===== src/rtl/alu_share_arbiter.sv =====
// alu_share_arbiter: round-robin sharing of one combinational ALU between two
// requesters. A command is registered onto the ALU inputs, the ALU outputs are
// captured one cycle later, and the result is held on the owner's response port
// until that port consumes it.
module alu_share_arbiter #(
   parameter int unsigned WIDTH      = 32,
   parameter logic [1:0]  IDLE_BTYPE = 2'b11,
   parameter int unsigned CNT_W      = 16
) (
   input  logic             clk,
   input  logic             rst_n,
   // requester 0 command
   input  logic             req0_valid,
   output logic             req0_ready,
   input  logic [WIDTH-1:0] req0_a,
   input  logic [WIDTH-1:0] req0_b,
   input  logic             req0_cin,
   input  logic [2:0]       req0_op,
   input  logic             req0_binv,
   input  logic [1:0]       req0_btype,
   // requester 1 command
   input  logic             req1_valid,
   output logic             req1_ready,
   input  logic [WIDTH-1:0] req1_a,
   input  logic [WIDTH-1:0] req1_b,
   input  logic             req1_cin,
   input  logic [2:0]       req1_op,
   input  logic             req1_binv,
   input  logic [1:0]       req1_btype,
   // requester 0 response
   output logic             resp0_valid,
   input  logic             resp0_ready,
   output logic [WIDTH-1:0] resp0_result,
   output logic             resp0_cout,
   output logic             resp0_branch,
   // requester 1 response
   output logic             resp1_valid,
   input  logic             resp1_ready,
   output logic [WIDTH-1:0] resp1_result,
   output logic             resp1_cout,
   output logic             resp1_branch,
   // shared ALU
   output logic [WIDTH-1:0] alu_a,
   output logic [WIDTH-1:0] alu_b,
   output logic             alu_cin,
   output logic             alu_b_inv,
   output logic [2:0]       alu_op,
   output logic [1:0]       alu_btype,
   input  logic [WIDTH-1:0] alu_result,
   input  logic             alu_cout,
   input  logic             alu_will_branch,
   // completed-operation counter
   output logic [CNT_W-1:0] op_count
);

   typedef enum logic [1:0] {StIdle, StExec, StResp} state_t;

   state_t             state_q, state_d;
   logic               owner_q;
   logic               last_grant_q;
   logic               grant;
   logic               accept;
   logic               consume;

   logic [WIDTH-1:0]   a_q, b_q;
   logic               cin_q, binv_q;
   logic [2:0]         op_q;
   logic [1:0]         btype_q;

   logic [WIDTH-1:0]   res_result_q;
   logic               res_cout_q, res_branch_q;
   logic [CNT_W-1:0]   cnt_q;

   // Grant selection: a lone requester wins; on a tie the port not served last wins.
   always_comb begin
      grant = 1'b0;
      if (req0_valid && req1_valid) begin
         grant = ~last_grant_q;
      end else if (req1_valid) begin
         grant = 1'b1;
      end
   end

   assign accept     = (state_q == StIdle) && (req0_valid || req1_valid);
   assign req0_ready = (state_q == StIdle) && req0_valid && !grant;
   assign req1_ready = (state_q == StIdle) && req1_valid && grant;
   assign consume    = (state_q == StResp) && (owner_q ? resp1_ready : resp0_ready);

   // FSM state register.
   always_ff @(posedge clk or negedge rst_n) begin
      if (!rst_n) begin
         state_q <= StIdle;
      end else begin
         state_q <= state_d;
      end
   end

   // FSM next state: one EXEC cycle, then RESP until the owner consumes.
   always_comb begin
      state_d = state_q;
      unique case (state_q)
         StIdle: if (accept)  state_d = StExec;
         StExec:              state_d = StResp;
         StResp: if (consume) state_d = StIdle;
         default:             state_d = StIdle;
      endcase
   end

   // Command latch into ALU input registers and arbitration history.
   always_ff @(posedge clk or negedge rst_n) begin
      if (!rst_n) begin
         owner_q      <= 1'b0;
         last_grant_q <= 1'b1;
         a_q          <= '0;
         b_q          <= '0;
         cin_q        <= 1'b0;
         binv_q       <= 1'b0;
         op_q         <= 3'b000;
         btype_q      <= IDLE_BTYPE;
      end else if (accept) begin
         owner_q      <= grant;
         last_grant_q <= grant;
         a_q          <= grant ? req1_a     : req0_a;
         b_q          <= grant ? req1_b     : req0_b;
         cin_q        <= grant ? req1_cin   : req0_cin;
         binv_q       <= grant ? req1_binv  : req0_binv;
         op_q         <= grant ? req1_op    : req0_op;
         btype_q      <= grant ? req1_btype : req0_btype;
      end else if (consume) begin
         // Only the branch type reverts so an idle ALU never signals a branch.
         btype_q      <= IDLE_BTYPE;
      end
   end

   // Response capture at the end of EXEC and consumed-operation counting.
   always_ff @(posedge clk or negedge rst_n) begin
      if (!rst_n) begin
         res_result_q <= '0;
         res_cout_q   <= 1'b0;
         res_branch_q <= 1'b0;
         cnt_q        <= '0;
      end else begin
         if (state_q == StExec) begin
            res_result_q <= alu_result;
            res_cout_q   <= alu_cout;
            res_branch_q <= alu_will_branch;
         end
         if (consume) begin
            cnt_q <= cnt_q + CNT_W'(1);
         end
      end
   end

   assign alu_a     = a_q;
   assign alu_b     = b_q;
   assign alu_cin   = cin_q;
   assign alu_b_inv = binv_q;
   assign alu_op    = op_q;
   assign alu_btype = btype_q;

   // Both ports share the response registers; only valid is owner-specific.
   assign resp0_valid  = (state_q == StResp) && !owner_q;
   assign resp1_valid  = (state_q == StResp) && owner_q;
   assign resp0_result = res_result_q;
   assign resp0_cout   = res_cout_q;
   assign resp0_branch = res_branch_q;
   assign resp1_result = res_result_q;
   assign resp1_cout   = res_cout_q;
   assign resp1_branch = res_branch_q;

   assign op_count = cnt_q;

endmodule


===== config.mk =====
export PLATFORM = ihp-sg13g2
export DESIGN_NAME = alu_share_arbiter
export DESIGN_NICKNAME = d
export VERILOG_FILES = /design/src/rtl/alu_share_arbiter.sv
export SDC_FILE = /design/constraint.sdc
export NUM_CORES = 1
export LEC_CHECK = 0
export BUFFER_PORTS_ARGS = -buffer_cell sg13g2_buf_2
export CAP_MARGIN = 0
export CORE_ASPECT_RATIO = 0.75
export CORE_MARGIN = 25
export CORE_UTILIZATION = 40
export CTS_BUF_LIST = sg13g2_buf_8
export CTS_CLUSTER_DIAMETER = 100
export CTS_CLUSTER_SIZE = 7
export DETAILED_ROUTE_END_ITERATION = 8
export HOLD_SLACK_MARGIN = 0.02
export PLACE_DENSITY_LB_ADDON = 0.3
export SYNTH_ARGS = -nofsm -noshare
export SYNTH_HDL_FRONTEND = slang
export SYNTH_SLANG_ARGS = --single-unit

===== constraint.sdc =====
create_clock -name clk -period 1.37 [get_ports clk]
set_input_delay 0.3425 -clock clk [delete_from_list [all_inputs] [get_ports clk]]
set_output_delay 0.3425 -clock clk [all_outputs]
set_load 0.01 [all_outputs]

===== ihp-sg13g2_excerpts/config.mk =====
# Excerpt of ihp-sg13g2/config.mk
# A value set with ?= is a default, which the design's own settings replace.
export DONT_USE_CELLS += \
sg13g2_lgcp_1 \
sg13g2_sighold \
sg13g2_slgcp_1 \
sg13g2_dfrbp_2
export CORE_MARGIN ?= 17.5
export PLACE_DENSITY ?= 0.65
export MIN_ROUTING_LAYER    ?= Metal2
export MAX_ROUTING_LAYER    ?= Metal5

===== ihp-sg13g2_excerpts/tech.lef =====
# Excerpt of ihp-sg13g2/lef/sg13g2_tech.lef
LAYER Metal2
  TYPE ROUTING ;
  DIRECTION VERTICAL ;
  PITCH 0.48 ;
  WIDTH 0.20 ;
END Metal2
LAYER Metal3
  TYPE ROUTING ;
  DIRECTION HORIZONTAL ;
  PITCH 0.42 ;
  WIDTH 0.20 ;
END Metal3
LAYER Metal4
  TYPE ROUTING ;
  DIRECTION VERTICAL ;
  PITCH 0.48 ;
  WIDTH 0.20 ;
END Metal4
LAYER Metal5
  TYPE ROUTING ;
  DIRECTION HORIZONTAL ;
  PITCH 0.42 ;
  WIDTH 0.20 ;
END Metal5
# Excerpt of ihp-sg13g2/lef/sg13g2_stdcell.lef
SITE CoreSite
  CLASS CORE ;
  SIZE 0.48 BY 3.78 ;
END CoreSite

===== ihp-sg13g2_excerpts/setRC.tcl =====
# Excerpt of ihp-sg13g2/setRC.tcl
# kohm/um and pF/um, for estimates until the routed wires are extracted.
set_layer_rc -layer Metal2 -resistance 2.53519E-03 -capacitance 1.69121E-04
set_layer_rc -layer Metal3 -resistance 1.54329E-03 -capacitance 1.82832E-04
set_layer_rc -layer Metal4 -resistance 6.31424E-04 -capacitance 1.66454E-04
set_layer_rc -layer Metal5 -resistance 6.84051E-04 -capacitance 8.57431E-05
set_wire_rc -signal -resistance 2.07259E-03 -capacitance 1.73072E-04
set_wire_rc -clock -resistance 2.48603E-03 -capacitance 1.44812E-04

===== ihp-sg13g2_excerpts/cells.lib =====
/* Excerpt of the cell library that the flow read, with its values unchanged. It holds, for a
   selection of cell families, the type with the most total area after synthesis. It also covers
   part of the worst setup path after synthesis. Some of that path's arcs have their delay table, in
   full. Further tables are examples, with their first few index points only. Everything else is
   left out. */
/* ihp-sg13g2/lib/sg13g2_stdcell_typ_1p20V_25C.lib */
library (sg13g2_stdcell_typ_1p20V_25C) {
  delay_model : table_lookup;
  capacitive_load_unit (1,pf);
  leakage_power_unit : "1pW";
  time_unit : "1ns";
  voltage_unit : "1V";
  input_threshold_pct_fall : 50;
  input_threshold_pct_rise : 50;
  nom_temperature : 25;
  nom_voltage : 1.2;
  output_threshold_pct_fall : 50;
  output_threshold_pct_rise : 50;
  slew_lower_threshold_pct_fall : 20;
  slew_lower_threshold_pct_rise : 20;
  slew_upper_threshold_pct_fall : 80;
  slew_upper_threshold_pct_rise : 80;
  operating_conditions (sg13g2_stdcell_typ_1p20V_25C) {
    process : 1;
    temperature : 25;
    voltage : 1.2;
  }
  power_lut_template (POWER_7x7ds1) {
    variable_1 : input_transition_time;
    variable_2 : total_output_net_capacitance;
  }
  lu_table_template (TIMING_DELAY_7x7ds1) {
    variable_1 : input_net_transition;
    variable_2 : total_output_net_capacitance;
  }
  power_lut_template (passive_POWER_7x1ds1) {
    variable_1 : input_transition_time;
  }
  cell (sg13g2_and2_1) {
    area : 9.072;
    pin (X) {
      direction : "output";
      function : "(A*B)";
      max_capacitance : 0.3;
      timing () {
        related_pin : "A";
        timing_sense : positive_unate;
        timing_type : combinational;
        cell_rise (TIMING_DELAY_7x7ds1) {
          index_1 ("0.0186, 0.0966, 0.174, 0.3294, 0.6408, 1.263, 2.5074");
          index_2 ("0.001, 0.0234, 0.039, 0.0648, 0.108, 0.18, 0.3");
          values ( \
            "0.0662975, 0.135082, 0.178785, 0.250414, 0.370133, 0.569514, 0.901405", \
            "0.0984872, 0.168245, 0.211872, 0.283658, 0.403311, 0.603293, 0.934841", \
            "0.119611, 0.190195, 0.234048, 0.305842, 0.425474, 0.624939, 0.957404", \
            "0.149466, 0.222967, 0.266575, 0.337999, 0.457728, 0.657588, 0.989787", \
            "0.189275, 0.270038, 0.31354, 0.384691, 0.503639, 0.703789, 1.03538", \
            "0.24278, 0.336912, 0.380839, 0.4522, 0.570777, 0.769751, 1.10164", \
            "0.314294, 0.430414, 0.478318, 0.550556, 0.670703, 0.870141, 1.2022" \
          );
        }
      }
    }
    pin (A) {
      direction : "input";
      capacitance : 0.00254256;
    }
    pin (B) {
      direction : "input";
      capacitance : 0.00253612;
    }
  }
  cell (sg13g2_buf_1) {
    area : 7.2576;
    cell_leakage_power : 110.317;
    pin (X) {
      direction : "output";
      function : "A";
      max_capacitance : 0.3;
    }
    pin (A) {
      direction : "input";
      capacitance : 0.00226339;
    }
  }
  cell (sg13g2_buf_4) {
    area : 14.5152;
    pin (X) {
      direction : "output";
      function : "A";
      max_capacitance : 1.2;
      timing () {
        related_pin : "A";
        timing_sense : positive_unate;
        timing_type : combinational;
        cell_rise (TIMING_DELAY_7x7ds1) {
          index_1 ("0.0186, 0.0966, 0.174, 0.3294, 0.6408, 1.263, 2.5074");
          index_2 ("0.001, 0.0936, 0.156, 0.2592, 0.432, 0.72, 1.2");
          values ( \
            "0.0708627, 0.146472, 0.190494, 0.262318, 0.382614, 0.582578, 0.915767", \
            "0.112562, 0.189354, 0.233147, 0.305124, 0.425221, 0.625319, 0.958699", \
            "0.142069, 0.221334, 0.264958, 0.336668, 0.456993, 0.657009, 0.989728", \
            "0.186016, 0.270647, 0.313167, 0.384914, 0.504516, 0.704125, 1.03711", \
            "0.250398, 0.343617, 0.387176, 0.458528, 0.576566, 0.774763, 1.10751", \
            "0.343592, 0.452729, 0.497676, 0.567669, 0.685707, 0.882699, 1.21466", \
            "0.476174, 0.609273, 0.659483, 0.731131, 0.84833, 1.04444, 1.3752" \
          );
        }
      }
    }
    pin (A) {
      direction : "input";
      capacitance : 0.00370215;
    }
  }
  cell (sg13g2_dfrbpq_1) {
    area : 48.9888;
    cell_leakage_power : 510.516;
    pin (Q) {
      direction : "output";
      function : "IQ";
      max_capacitance : 0.3;
    }
    pin (CLK) {
      direction : "input";
      capacitance : 0.00276968;
      internal_power () {
        rise_power (passive_POWER_7x1ds1) {
          index_1 ("0.0186, 0.0966");
          values ( \
            "0.0110468, 0.0106605" \
          );
        }
      }
    }
    pin (D) {
      direction : "input";
      capacitance : 0.00141962;
    }
    pin (RESET_B) {
      direction : "input";
      capacitance : 0.00508666;
    }
    ff (IQ,IQN) {
      clear : "RESET_B'";
      clocked_on : "CLK";
      next_state : "D";
    }
  }
  cell (sg13g2_mux2_1) {
    area : 18.144;
    cell_leakage_power : 246.339;
    pin (X) {
      direction : "output";
      function : "(!S*A0)+(S*A1)";
      max_capacitance : 0.3;
      internal_power () {
        related_pin : "S";
        rise_power (POWER_7x7ds1) {
          index_1 ("0.0186, 0.0966, 0.174");
          index_2 ("0.001, 0.0234, 0.039");
          values ( \
            "0.00907677, 0.00945737, 0.00948487", \
            "0.00898543, 0.00934673, 0.00940513", \
            "0.00895423, 0.00924473, 0.00930633" \
          );
        }
      }
    }
    pin (A0) {
      direction : "input";
      capacitance : 0.00278055;
    }
    pin (A1) {
      direction : "input";
      capacitance : 0.00288461;
    }
    pin (S) {
      direction : "input";
      capacitance : 0.00505031;
    }
  }
  cell (sg13g2_nand2b_1) {
    area : 9.072;
    pin (Y) {
      direction : "output";
      function : "!(!A_N*B)";
      max_capacitance : 0.3;
      timing () {
        related_pin : "B";
        timing_sense : negative_unate;
        timing_type : combinational;
        cell_fall (TIMING_DELAY_7x7ds1) {
          index_1 ("0.0186, 0.0966, 0.174, 0.3294, 0.6408, 1.263, 2.5074");
          index_2 ("0.001, 0.0234, 0.039, 0.0648, 0.108, 0.18, 0.3");
          values ( \
            "0.0378554, 0.132506, 0.196462, 0.302053, 0.478916, 0.773413, 1.26427", \
            "0.0611691, 0.167966, 0.232847, 0.338875, 0.515902, 0.81089, 1.30158", \
            "0.0754259, 0.198831, 0.266945, 0.37446, 0.551809, 0.846785, 1.33795", \
            "0.0940075, 0.24977, 0.326231, 0.441276, 0.622631, 0.918241, 1.40941", \
            "0.118875, 0.329258, 0.423382, 0.556032, 0.754215, 1.0608, 1.55492", \
            "0.15409, 0.447406, 0.570418, 0.737968, 0.97323, 1.31611, 1.83709", \
            "0.205912, 0.609021, 0.783527, 1.00924, 1.31097, 1.72908, 2.32408" \
          );
        }
      }
    }
    pin (A_N) {
      direction : "input";
      capacitance : 0.00224218;
    }
    pin (B) {
      direction : "input";
      capacitance : 0.00302537;
    }
  }
  cell (sg13g2_nand3_1) {
    area : 9.072;
    cell_leakage_power : 87.1848;
    pin (Y) {
      direction : "output";
      function : "!(A*B*C)";
      max_capacitance : 0.3;
    }
    pin (A) {
      direction : "input";
      capacitance : 0.00287977;
    }
    pin (B) {
      direction : "input";
      capacitance : 0.00300949;
    }
    pin (C) {
      direction : "input";
      capacitance : 0.00297917;
    }
  }
}

-- Cells and area after synthesis, for the excerpt's cell types
- instances and area (library cell ; number ; area (um2)):
    dfrbpq_1 ; 125 ; 6123.6
    mux2_1 ; 73 ; 1324.5
    nand3_1 ; 110 ; 997.9
    buf_1 ; 36 ; 261.3
    and2_1 ; 7 ; 63.5
    buf_4 ; 4 ; 58.1
    nand2b_1 ; 2 ; 18.1
    other types (18) ; 178 ; 1574.9
    total ; 535 ; 10421.9

-- Slew, load and delay along the worst setup path after synthesis
OpenSTA, ideal clock, no wires.
- kind: input -> output
- arrival at the input port: 0.3425 ns
- arcs (library cell ; arc ; edges ; input transition (ns) ; load capacitance (pF) ; arc delay (ns)):
    nand2b_1 ; B to Y ; rise to fall ; 0.0000 ; 0.0053 ; 0.0500
    nand2_1 ; B to Y ; fall to rise ; 0.0461 ; 0.0039 ; 0.0445
    buf_4 ; A to X ; rise to rise ; 0.0345 ; 0.0482 ; 0.1181
    buf_8 ; A to X ; rise to rise ; 0.0644 ; 0.0343 ; 0.0912
    and2_1 ; A to X ; rise to rise ; 0.0324 ; 0.0127 ; 0.1080
- arrival time: 0.7543 ns
- required time: 1.0275 ns
- setup slack: 0.2732 ns

==> summary.txt <==
Critical path
  • Crit-path slowest cell: dfrbpq_1
  • Critical path, cell by cell: nand2b_1 > nand2_2 > buf_8 > and2_1 > buf_2
  • Endpoint class of the critical path: output port
  • Crit-path max cell delay: 0.17 ns
  • Critical path data required time: ~1 ns
  • Worst r2r path cells: 7
  • Largest fanout on the critical path: 8
  • Data arrival, critical path: around 0.96 ns
  • CP Class: reg -> out
  • Crit start category: flop

Floorplanning
  • Die Y: 190 um
  • I/O Pins: 341
  • Tap cells: 0
  • Starting density of the core: 41.2%
  • CORE AREA: about 25,000 um2
  • Row cnt: 36
  • Die Area: 44,900 um2
  • Die X: 236 um

STA
  • Slew at the pin closest to its max-slew limit: 0.231 ns
  • Slew Limit Fails: 0
  • Period minus WS final: 1.30 ns
  • Max_slew headroom: slightly above 90%
  • Final period util: between 90% and 100%
  • Setup violations, final: 0
  • Max-fanout violation count: 1
  • Final count of hold timing violations: 0
  • Setup Skew: 0.00854 ns
  • Fmax: 0.768 GHz

Final layout
  • Post-route design area: 14,900 um2
  • Diodes inserted: 0
  • Ratio of cells with drive above 1 in the final layout: 46.2%
  • Finished Layout Cells: 939
  • Area Growth Syn to Fin: 43.0%
  • Fill cells: 1,330
  • Nets: 1,120

Run
  • Max-Cap Viols: 0

Power and ir drop
  • Leak Pwr: approximately 770 nW
  • Power per standard cell area: approximately 1100 nW/um2
  • Max rail drop VDD: 0.0169 V

Placement
  • Placed cell area: about 14,000 um2
  • Dpl hpwl: 25.9 mm
  • Port bufs: 340
  • Cells after DPL: 884
  • RD Place Congestion: 0.655

Hold path
  • Worst Hold Depth: 2
  • HP Class: in -> reg

Clocking
  • Cts hold-fix bufs: 0
  • Clock Latency Late Sink: 0.30 ns
  • CTS tree: built
  • CTS Root Cell: buf_8
  • Sink Count: 125
  • Worst-path clk slew: 0.02 ns
  • H-tree levels: 5
  • Cts bufs inserted: 49
  • Clock buffer depth: 3

Global routing
  • First-pass GRT wire length: 43.8 mm
  • Routing usage on Metal4: 0.213%
  • Initial antenna violation count: 0
  • Grt ovf: 0
  • GRT busiest layer: Metal2
  • Total track usage: around 8.9%
  • Global Route Metal2 Usage: 19.2%
  • Largest net degree at the start of global routing: 17
  • Vias in the first global route: roughly 5.7k
  • Metal3 usage: between 15 and 20%

Route
  • Drt first pass iters: 6
  • Post-DRT Antenna Nets: 0
  • Vias: 5,064
  • Drt wl/cell: between 30 and 40 um
  • DRC Markers: 0
  • Post-Route WL: between 30 and 40 mm
  • 1st-iter DRT viols: about 220
  • Drt via density: 5.39

Synth
  • Post-Synthesis Cell Area: ~10,000 um2
  • Synth cell types: 25
  • Synth warn: 1
  • Net Count, Synth: 717
  • Synthesized area per cell: 19.5 um2
  • Post-synth top area share: 58.8%
  • Top cells by area, synth: dfrbpq_1, mux2_1, nand3_1, nand2_1, buf_1
  • Post-synth top area cell: dfrbpq_1
  • Syn Inst Count: 535
  • Register area share after synthesis: 58.8%
  • Synthesized flop and latch total: 125

Run status
  • Outcome: complete, but fails checks
  • Failing checks: max-fanout violations
path summary, 6_finish.rpt:
path	slack, ns	end	startpoint
worst min register to register	0.27	op_count[15]	op_count[15]
worst min-delay path	0.23	resp0_result[24]	alu_result[24]
worst max-delay path	0.07	req0_ready	last_grant_q
max in group asynchronous	0.62	alu_a[20]	rst_n
min in group asynchronous	0.40	alu_b[30]	rst_n
worst max register to register	0.18	alu_a[17]	state_q[1]
critical path, delay by kind of cell (launching register included):
kind          cells  cell delay, ns
simple gates      3            0.29
buf+inv           2            0.20
flops             1            0.17
metal layers:
layer / wire length (um) / vias to the layer above / share of wire (%)
Metal2: 15000 / 2349 / 49
Metal1: - / 2695 / -
Metal4: 239 / 0 / 0.77
Metal3: 15600 / 20 / 51
Metal5: 0 / - / 0
placed cells by master (no fill, tap or decap):
cell	n
buf_8	59
mux2_1	73
a21o_1	3
nor3_1	1
nor2b_1	2
dfrbpq_1	125
and2_1	6
and3_2	1
nand2b_1	2
nand4_1	5
nor2b_2	1
and4_2	1
buf_1	43
inv_1	6
nand2_2	1
and4_1	1
nor3_2	1
nor2_2	1
nand3_1	110
or2_2	1
and3_1	1
buf_2	361
inv_4	1
nand2_1	108
buf_4	5
o21ai_1	3
and2_2	1
xnor2_1	16
metrics by stage:
stage / setup TNS [ns] / hold WS, ns / setup slack, ns / total power, W / utilization, %
after floorplan: 0 / 0.266 / 0.273 / 0.0103 / -
after global placement: 0 / 0.272 / 0.112 / 0.0128 / 54.2
after detailed placement: 0 / 0.270 / 0.0467 / 0.0129 / 54.2
after CTS: 0 / 0.211 / 0.0205 / 0.0168 / 58.9
after global routing: -0.00543 / 0.189 / -0.00543 / 0.0175 / 59.0
final: 0 / 0.232 / 0.0683 / 0.0167 / 59.0
final cells by class:
class | instances | area [um2] | area share [%]
inverters | 4 | 27.2 | 0.183
multi-input cells | 339 | 3690 | 24.7
repair buffers | 419 | 3900 | 26.1
clock inverters | 3 | 16.3 | 0.110
clock buffers | 49 | 1160 | 7.75
flip-flops and latches | 125 | 6120 | 41.1
sequential cells by signal, summed over array words and instances (netlist names):
name / flops
resp0_cout: 1
alu_btype: 2
resp0_result: 32
owner_q: 1
alu_op: 3
alu_cin: 1
op_count: 16
alu_b_inv: 1
last_grant_q: 1
alu_b: 32
alu_a: 32
state_q: 2
resp0_branch: 1
report_power, final:
| group | internal [W] | switching (W) | total (W) |
|---|---|---|---|
| Sequential | 0.00719 | 0.000637 | 0.00783 |
| Clock | 0.00262 | 0.00124 | 0.00385 |
| Combinational | 0.00257 | 0.00241 | 0.00498 |
cell usage after synthesis, drive strengths merged:
cell    instances
dfrbpq        125
nand3         110
nand2         109
mux2           73
buf            67
xnor2          16
and2            7
nand4           5
inv             4
a21o            3
nor2b           3
o21ai           3
and3            2
and4            2
nand2b          2
nor3            2
nor2            1
or2             1
cells by family after synthesis:
logic type / synth area share [%]
compound gates: 0.627
xor+xnor: 2.23
buf+inv: 5.95
flops: 58.8
mux: 12.7
simple gates: 19.7
timing repair:
item                       CTS  global route
pin swaps                    1             3
setup buffers                1             2
gates resized for setup      2             2
setup endpoints to repair    2             1
Power figures use the tool's default switching activity.
